**src/rtl/int_ctrl_prio_enc4.sv**
```systemverilog
// 4-bit fixed-priority encoder: the lowest set index wins (line 1 is highest priority).
module prio_enc4 (
   input  logic [3:0] req_i,
   output logic       valid_o,
   output logic [1:0] idx_o
);

   // Combinational priority scan from bit 0 upward.
   always_comb begin
      valid_o = 1'b1;
      idx_o   = 2'd0;
      if (req_i[0]) begin
         idx_o = 2'd0;
      end else if (req_i[1]) begin
         idx_o = 2'd1;
      end else if (req_i[2]) begin
         idx_o = 2'd2;
      end else if (req_i[3]) begin
         idx_o = 2'd3;
      end else begin
         valid_o = 1'b0;
      end
   end

endmodule

```
**src/rtl/int_ctrl.sv**
```systemverilog
// Four-line interrupt controller: edge-detected pending latches, mask/gie gating,
// fixed-priority acceptance, and a one-cycle acknowledge followed by service until reti.
module int_ctrl (
   input  logic       clk,
   input  logic       reset,
   input  logic [3:0] irq,
   input  logic       cfg_we,
   input  logic [4:0] cfg_in,
   input  logic       reti,
   output logic       ie1,
   output logic       ie2,
   output logic       ie3,
   output logic       ie4,
   output logic       in_service,
   output logic [1:0] active_id,
   output logic [3:0] pending,
   output logic [4:0] cfg_out
);

   localparam int unsigned NIRQ = 4;

   localparam logic [1:0] StIdle    = 2'd0;
   localparam logic [1:0] StAck     = 2'd1;
   localparam logic [1:0] StService = 2'd2;

   logic [1:0]      state_q, state_d;
   logic [NIRQ-1:0] irq_q;
   logic [NIRQ-1:0] irq_prev_q, irq_prev_d;
   logic            hist_vld_q;
   logic [NIRQ-1:0] pend_q, pend_d;
   logic [NIRQ-1:0] pend_set, pend_clr;
   logic [4:0]      cfg_q, cfg_d;
   logic [NIRQ-1:0] ie_q, ie_d;
   logic [1:0]      id_q, id_d;

   logic            gie;
   logic [NIRQ-1:0] mask;
   logic [NIRQ-1:0] eligible;
   logic            win_vld;
   logic [1:0]      win_idx;

   assign gie      = cfg_q[4];
   assign mask     = cfg_q[3:0];
   assign eligible = pend_q & mask;

   prio_enc4 u_prio (
      .req_i   (eligible),
      .valid_o (win_vld),
      .idx_o   (win_idx)
   );

   // On the first clocked sample after reset both history stages load the live irq,
   // so a line already high at reset release never looks like a rising edge.
   assign irq_prev_d = hist_vld_q ? irq_q : irq;
   assign pend_set   = irq_q & ~irq_prev_q;

   // irq sampling history, two stages deep.
   always_ff @(posedge clk or posedge reset) begin
      if (reset) begin
         irq_q      <= '0;
         irq_prev_q <= '0;
         hist_vld_q <= 1'b0;
      end else begin
         irq_q      <= irq;
         irq_prev_q <= irq_prev_d;
         hist_vld_q <= 1'b1;
      end
   end

   // Next-state: acceptance, acknowledge pulse, service and return.
   always_comb begin
      state_d  = state_q;
      ie_d     = '0;
      id_d     = id_q;
      pend_clr = '0;
      case (state_q)
         StIdle: begin
            if (gie && win_vld) begin
               state_d  = StAck;
               id_d     = win_idx;
               ie_d     = NIRQ'(1) << win_idx;
               pend_clr = NIRQ'(1) << win_idx;
            end
         end
         StAck: begin
            state_d = StService;
         end
         StService: begin
            if (reti) begin
               state_d = StIdle;
            end
         end
         default: begin
            state_d = StIdle;
         end
      endcase
   end

   // A new edge arriving on the bit being accepted keeps it pending.
   assign pend_d = (pend_q & ~pend_clr) | pend_set;
   assign cfg_d  = cfg_we ? cfg_in : cfg_q;

   // Controller state registers; ie pulses come straight from flops.
   always_ff @(posedge clk or posedge reset) begin
      if (reset) begin
         state_q <= StIdle;
         pend_q  <= '0;
         cfg_q   <= '0;
         ie_q    <= '0;
         id_q    <= '0;
      end else begin
         state_q <= state_d;
         pend_q  <= pend_d;
         cfg_q   <= cfg_d;
         ie_q    <= ie_d;
         id_q    <= id_d;
      end
   end

   assign ie1        = ie_q[0];
   assign ie2        = ie_q[1];
   assign ie3        = ie_q[2];
   assign ie4        = ie_q[3];
   assign in_service = (state_q == StService);
   assign active_id  = id_q;
   assign pending    = pend_q;
   assign cfg_out    = cfg_q;

endmodule

```
**config.mk**
```make
export PLATFORM = asap7
export DESIGN_NAME = int_ctrl
export DESIGN_NICKNAME = d
export VERILOG_FILES = /design/src/rtl/int_ctrl_prio_enc4.sv /design/src/rtl/int_ctrl.sv
export SDC_FILE = /design/constraint.sdc
export NUM_CORES = 1
export LEC_CHECK = 0
export BUFFER_PORTS_ARGS = -buffer_cell BUFx2_ASAP7_75t_R
export CAP_MARGIN = 20
export CORE_UTILIZATION = 45
export CORNER = WC
export CTS_CLUSTER_DIAMETER = 15
export CTS_CLUSTER_SIZE = 16
export DETAILED_ROUTE_END_ITERATION = 7
export PLACE_DENSITY = 0.69
export SYNTH_ARGS = -nofsm -noshare
export SYNTH_HDL_FRONTEND = slang
export SYNTH_SLANG_ARGS = --single-unit
export TNS_END_PERCENT = 100
```
**constraint.sdc**
```tcl
# times in ps, capacitances in fF
create_clock -name clk -period 350 [get_ports clk]
set_clock_uncertainty 10 [all_clocks]
set_input_delay 17.5 -clock clk [delete_from_list [all_inputs] [get_ports clk]]
set_output_delay 17.5 -clock clk [all_outputs]
set_load 0.5 [all_outputs]
```
Word-level counts from Yosys, hierarchy flattened

Index checks and enable logic that the tools add are counted.

Flip-flop bits (word level): 26
Output and inout bits: 16
Logic and storage cells: 37

Eq/ne operators: 4
Shift-type cells: 1
Muxes and demuxes: 14
Bitwise logic cells: 6
Reductions and logical operators: 4

Operators with widths:

| operator                                                               | number |
|---|---|
| 4-bit AND                                                              | 3 |
| 2-bit 2-to-1 mux                                                       | 6 |
| 4-bit 2-to-1 mux                                                       | 3 |
| 4-bit NOT                                                              | 2 |
| 2-bit one-hot mux with 3 select lines                                  | 1 |
| 1-bit 2-to-1 mux                                                       | 4 |
| 2-bit != test (second input constant)                                  | 2 |
| 4-bit bitwise OR                                                       | 1 |
| 2-bit AND reduction                                                    | 2 |
| 1-bit by 2-bit left shift with 4-bit output (first input constant)     | 1 |
| 2-bit by 1-bit equality test with 1-bit output (second input constant) | 1 |
| 2-bit equality test (second input constant)                            | 1 |
| 2-bit zero test                                                        | 1 |
| 1-bit logical AND                                                      | 1 |

Logic depth before layout (Yosys ltp)

Gate-level depths: netlist of the first run.

Depth after elaboration: 11
Depth in mapped cells: 6
Depth with buffers taken out: 4

Hierarchy

From an unflattened synthesis of the first run, not the netlist that was laid out.

Cells, all modules: 105
Area, all modules: 16.811 sq um

By module, submodules not included:

| module    | times used | cells an instance | area an instance (sq um) |
|---|---|---|---|
| int_ctrl  | 1          | 99                | 16.257 |
| prio_enc4 | 1          | 6                 | 0.554 |

Worst setup path after synthesis of the first run

Ideal clock, no wire load.

Kind: register -> register
Start: reg state_q[0]
End: reg pend_q[2], in the netlist pending[2]
Setup time: 39.8 ps
Arrival time: 259.9 ps
Path slack: 40.3 ps
Stages on the path, launching flop included: 6
Clock period less this slack: 309.7 ps
Cells stage by stage: DFFASRHQNx1 AND3x4 BUFx12f AND4x1 BUFx6f OAI22x1

Longest elaborated chain between the ends: 5

Ends and longest elaborated chain:

| what                   | line            | text |
|---|---|---|
| from (decl)            | int_ctrl.sv:26  | `logic [1:0] state_q, state_d;` |
| from (signal assigned) | int_ctrl.sv:106 | `state_q <= StIdle;` |
| from (signal assigned) | int_ctrl.sv:112 | `state_q <= state_d;` |
| 2-bit zero test        | --              |  |
| 4-bit 2-to-1 mux       | --              |  |
| named net ie_d[2]      | int_ctrl.sv:33  | `logic [NIRQ-1:0] ie_q, ie_d;` |
| 4-bit NOT              | int_ctrl.sv:100 | `assign pend_d = (pend_q & ~pend_clr) \| pend_set;` |
| 4-bit AND              | int_ctrl.sv:100 |  |
| 4-bit bitwise OR       | int_ctrl.sv:100 |  |
| named net pend_d[2]    | int_ctrl.sv:30  | `logic [NIRQ-1:0] pend_q, pend_d;` |
| to (signal assigned)   | int_ctrl.sv:113 | `pend_q <= pend_d;` |
| to (decl)              | int_ctrl.sv:30  |  |

The timed path passes the listed nets, and every way through them passes these cells.
A chain may end at the register's enable or synchronous reset.

Final worst setup path of the first run

Start: reg state_q[1]
End: out in_service

Longest elaborated chain between the ends: 1

Ends and longest elaborated chain:

| what                | line            | text |
|---|---|---|
| 2-bit equality test | int_ctrl.sv:124 | `assign in_service = (state_q == StService);` |
| to (decl)           | int_ctrl.sv:14  | `output logic in_service,` |

No other way between the ends.

==> metrics.yaml, run 1 <==
outcome: "completed"
wl_per_cell_um: 1.213
crit_required_ps: 323
cp-start-kind: "flip-flop"
synth_comb_area_leader: "compound AO/OA/AOI/OAI gates"
slew_violations: 0
cp-end-kind: "output pin"
cts_tree: "built"
max_slew_margin: 0.5098
synthCells: 102
final_common_cell: "BUFx2"
initial_core_util: 0.4595
ff_latch_area_um2: 9.856
clk-insertion-delay-late_ps: 73
cts_root_buf: "BUFx2"
die-area_um2: 64.46
synth_compound_area_frac: 0.1471
crit_path_cell_trace: "INVx1 -> AND2x2 -> BUFx2"
ant_nets: 0
tns_ps: 0
setup_viol: 0
synth_xor_area_frac: 0
avgSynthCellArea_um2: 0.1604
yosysUniqueCellTypes: 23
drv_cap: 0
fin_crit_sh: 0.9079
ctsResizeCount: 0
h-tree-depth: 1
critPathMaxFanout: 3
place_congestion: 0.4600
finalHoldViolations: 0
core_area_um2: 35.60
antenna_cells: 0
grt_overflow: 0
vias_per_cell: 4.874
rsz0062_at_grt: "no"
drt_wl_total_um: 290
syn_to_final_growth_pct: 43.58
grt_first_pass_wirelength_um: 486
min_period_ps: 317.8
grt_max_degree: 16
cts_sinks: 26
hp-class: "input pin to flip-flop"
portBuffers: 28
postCtsHoldBufs: 37
critPathKind: "flip-flop to output pin"
finalNetCount: 209
first_pass_iters: 2
cts_inserted_buffers: 3
die_h_um: 8.029
vias: 1165
drc_errors: 0
cts.path.max_buffers: 2
cp_slowest_stage_delay_ps: 119
mostFrequentLayoutCells: "BUFx2 (71), TIEHIx1 (27), INVx1 (26), DFFASRHQNx1 (26), OA21x2 (9)"
grt_use_total: 0.05768
yosysSeqAreaShare: 0.6025
drive_above_1_share: 0.4513
ios: 29
syn_area_um2: 16.36
die_w_um: 8.029
timing.fmax_mhz: 3147
worst_pin_slew_ps: 156.9
num_rows: 22
crit_arrival_ps: 290
cts_setup_buffers: 0
crit_slowest_cell: "DFFASRHQNx1"
leakage_nw: 200.8
dp_hpwl_um: 213.6
yosysWarnings: 1
clk_pin_slew_worst_paths_ps: 66
ys_ff_latch: 26
synth_simple_gate_area_share: 0.1283
drt_iter0_drc: 2
powerDensity_nw_per_um2: 7927
peakVddDrop_uv: 2502
power_mw: 0.1862
final.fill_count: 187
multi_input_area_um2: 4.505
synthAdderAreaFrac: 0
postLayoutCoreUtil: 0.6597
grt_pass1_vias: 1143
critical path, delay by kind of cell, from the launching register on:
family / cells / cell delay (ps)
buffers and inverters: 2 / 63
flip-flops: 1 / 119
AND/OR/NAND/NOR: 1 / 35
through the flow:
stage	cells	instance area, um^2	worst slack, ps	hold WS (ps)
finish	239	23.49	32.23	3.862
global route	239	23.49	19.11	1.502
CTS	236	23.27	30.09	0.4896
detailed placement	195	20.18	53.15	16.10
global placement	195	20.18	57.94	15.85
floorplan	128	17.50	40.30	-11.36
kinds of logic after synthesis:
| group | count (synthesis) |
|---|---|
| AO/OA/AOI/OAI | 22 |
| buffers and inverters | 33 |
| flip-flops | 26 |
| other | 1 |
| AND/OR/NAND/NOR | 20 |
synthesized netlist by cell type:
master / n / area, um^2
AND2x2: 1 / 0.08748
AND3x1: 2 / 0.1750
AND3x4: 1 / 0.2041
AND4x1: 1 / 0.1021
AND5x2: 1 / 0.2916
AO21x1: 5 / 0.4374
AOI21x1: 2 / 0.2333
BUFx12f: 1 / 0.2624
BUFx2: 2 / 0.1458
BUFx3: 2 / 0.1750
BUFx6f: 1 / 0.1458
DFFASRHQNx1: 26 / 9.856
INVx1: 26 / 1.137
INVx4: 1 / 0.08748
NAND2x1: 5 / 0.4374
NOR2x1: 5 / 0.4374
OA21x2: 9 / 0.9185
OAI21x1: 2 / 0.2333
OAI22x1: 4 / 0.5832
OR2x2: 2 / 0.1750
OR3x1: 1 / 0.08748
OR4x1: 1 / 0.1021
TIEHIx1: 1 / 0.04374
per-layer routing:
layer  GRT usage  wire length [um]  vias up
M4       0.02014                24       19
M6             0                 0        0
M7             0                 0        -
M1             -                 -      467
M3        0.1325               156       66
M5       0.01983                13        0
M2        0.1066                96      613
worst paths after layout:
| kind | startpoint | to | slack [ps] | cells after the start |
|---|---|---|---|---|
| setup reg to reg | pending[0]$_DFF_PP0_ | pending[3]$_DFF_PP0_ | 42 | 4 |
| max in group asynchronous | reset | active_id[1]$_DFFE_PP0P_ | 192 | 5 |
| setup / recovery | state_q[1]$_DFFE_PP0P_ | in_service | 32 | 3 |
| min in group asynchronous | reset | irq_q[1]$_DFF_PP0_ | 11 | 4 |
| hold / removal | irq[3] | irq_q[3]$_DFF_PP0_ | 4 | 4 |
| hold reg to reg | irq_prev_q[1]$_DFF_PP0_ | pending[1]$_DFF_PP0_ | 73 | 2 |
flip-flops by register name, summed over array words and instances (netlist names):
register	count
active_id	2
cfg_out	5
hist_vld_q	1
ie_q	4
irq_prev_q	4
irq_q	4
pending	4
state_q	2
power by group:
group          leakage, nW  total (mW)  switching (mW)  internal (mW)
combinational          131      0.0659          0.0297         0.0361
clock                 6.13      0.0340          0.0195         0.0145
sequential            64.1      0.0864         0.00986         0.0764
layout make-up:
cell class,count,share of cell area
flip-flops and latches,26,0.4196
clock buffers,4,0.01676
well taps,44,0.05462
multi-input cells,42,0.1918
inverters,27,0.05214
repair buffers,69,0.2148
tie cells,27,0.05028
(Power assumes the default switching activity.)
==> inputs of run 2 (changes only) <==
CORE_ASPECT_RATIO = 0.9   (was not set)
==> run 2 against run 1 <==
  * Design area decreased by 2.2%
  * Register-to-register slack is essentially flat
  * Sequential power barely moved
  * Power down 4.4%
  * First-iteration DRC count rose to 7.5 times the previous value
  * Worst hold slack improved by 0.40 ps
  * Final cell count is 3.3% lower
  * Largest cell class unchanged
  * Via count shrank 0.60%
  * Die area is essentially flat
  * Combinational power barely moved
==> metrics.yaml, run 2 (synthesis results as in run 1) <==
mostFrequentLayoutCells: "BUFx2 (69), TIEHIx1 (27), INVx1 (26), DFFASRHQNx1 (26), OA21x2 (9)"
critPathMaxFanout: 3  # unchanged
antenna_cells: 0  # unchanged
crit_path_cell_trace: "INVx1 -> AND2x2 -> BUFx2"
grt_first_pass_wirelength_um: 498  # +2.5%
num_rows: 20  # -9.1%
drt_iter0_drc: 15  # +13
dp_hpwl_um: 199.6  # -6.6%
cp-startpoint: "state_q[1]$_DFFE_PP0P_"
vias_per_cell: 5.013  # +2.8%
cts_inserted_buffers: 3  # unchanged
crit_slowest_cell: "DFFASRHQNx1"
crit_buf_inv: 2  # unchanged
crit_arrival_ps: 291  # about the same
setup_viol: 0  # unchanged
drive_above_1_share: 0.4398  # -0.01149
syn_to_final_growth_pct: 40.37
drc_errors: 0  # unchanged
drv_cap: 0  # unchanged
rr_endpoint: "pending[3]$_DFF_PP0_"
grt_pass1_vias: 1180  # +3.2%
place_ws_ps: 51.76  # -1.382 ps
cp_top_family: "flip-flops"
ios: 29  # unchanged
powerDensity_nw_per_um2: 7752  # -2.2%
portBuffers: 28  # unchanged
die_h_um: 7.720  # -3.8%
grt_use_total: 0.06133  # +0.003646
first_pass_iters: 2  # unchanged
clk-insertion-delay-late_ps: 73  # about the same
clk_pin_slew_worst_paths_ps: 63  # -3 ps
tns_ps: 0  # unchanged
outcome: "completed"
wl_per_cell_um: 1.260  # +3.8%
final_common_cell: "BUFx2"
vias: 1158  # -0.60%
peakVddDrop_uv: 2110  # -16%
crit_required_ps: 323  # about the same
hold_slack_ps: 4.259  # +0.3968 ps
ff_latch_area_um2: 9.856  # unchanged
slew_violations: 0  # unchanged
grt_max_degree: 27  # +11
finalNetCount: 206  # -1.4%
min_period_ps: 318.5  # +0.7099 ps
h-tree-depth: 1  # unchanged
max_slew_margin: 0.4679  # -0.04188
worst_pin_slew_ps: 170.3  # +13.40 ps
final.fill_count: 185  # -1.1%
hold_depth: 4  # unchanged
place_congestion: 0.4932  # +7.2%
path_depth: 3  # unchanged
hold_path_startpoint: "irq[3]"
cts_tree: "built"
r2r_slack_ps: 42  # about the same
worst_r2r_startpoint: "pending[0]$_DFF_PP0_"
finalHoldViolations: 0  # unchanged
die-area_um2: 64.50  # about the same
timing.fmax_mhz: 3140  # -0.22%
r2r.worst_path.cells: 4  # unchanged
leakage_nw: 194.2  # -3.3%
cp-end-kind: "output pin"
critPathKind: "flip-flop to output pin"
die_w_um: 8.355  # +4.1%
multi_input_area_um2: 4.505  # unchanged
rsz0062_at_grt: "no"
cts_setup_buffers: 0  # unchanged
initial_core_util: 0.4795  # +0.02003
grt_overflow: 0  # unchanged
cp-start-kind: "flip-flop"
cts_root_buf: "BUFx2"
drt_wl_total_um: 291  # +0.34%
hp-class: "input pin to flip-flop"
hold_end: "irq_q[3]$_DFF_PP0_"
core_area_um2: 34.12  # -4.2%
largest_reg_flops: 5  # unchanged
ant_nets: 0  # unchanged
cts.path.max_buffers: 2  # unchanged
layout_setup_ws_ps: 31.52  # -0.7099 ps
fin_crit_sh: 0.9100  # +0.002028
postCtsHoldBufs: 36  # -2.7%
cts_sinks: 26  # unchanged
cp_slowest_stage_delay_ps: 118  # about the same
ctsResizeCount: 0  # unchanged
==> run 2: cell count changes in the layout (fill, tap and decap cells not counted) <==
cell and change:
BUFx2 -2, BUFx3 -1, BUFx8 -1
==> run 2: stage by stage <==
step | cell area, um^2 | utilization | std cells | total power [mW]
after floorplan | 17.50 | - | 128 | 0.1374
after global placement | 20.05 | 0.5876 | 191 | 0.1469
after detailed placement | 20.05 | 0.5876 | 191 | 0.1478
after CTS | 22.89 | 0.6709 | 230 | 0.1783
after global routing | 22.96 | 0.6731 | 231 | 0.1852
final | 22.96 | 0.6731 | 231 | 0.1780
==> run 2: layer usage <==
metal  routed length [um]  track usage  part of all wire
M2                     95       0.1121              0.33
M3                    150       0.1348              0.52
M4                     28      0.02554             0.096
M5                     16      0.02881             0.055
M6                      0            0                 0
M7                      0            0                 0
==> run 2: layout make-up <==
cell class                 count  share of cell area
sequential                    26              0.4292
inverter                      27             0.05333
multi-input combinational     42              0.1962
timing repair buffer          66              0.2095
tie                           27             0.05143
clock buffer                   3            0.009524
tap                           40             0.05079
==> run 2: power by group <==
part	internal (mW)	leakage (nW)	total, mW	switching, mW
logic	0.0357	127	0.0658	0.0300
clock network	0.00698	2.83	0.0257	0.0187
registers	0.0764	64.1	0.0865	0.00996
==> run 2: how the worst max path moves through the flow <==
stage / slack [ps] / endpoint
after global routing: 20 / in_service
after CTS: 33 / in_service
final: 32 / in_service
after detailed placement: 52 / active_id[0]$_DFFE_PP0P_
after floorplan: 40 / pending[2]$_DFF_PP0_
after global placement: 58 / pending[3]$_DFF_PP0_
==> run 2: worst reg2reg max path: cells and delay by family, from the launching register on <==
family	cells	stage delay, ps
and+or+nand+nor	2	98
DFF	1	117
AOI/OAI and AO/OA	2	51
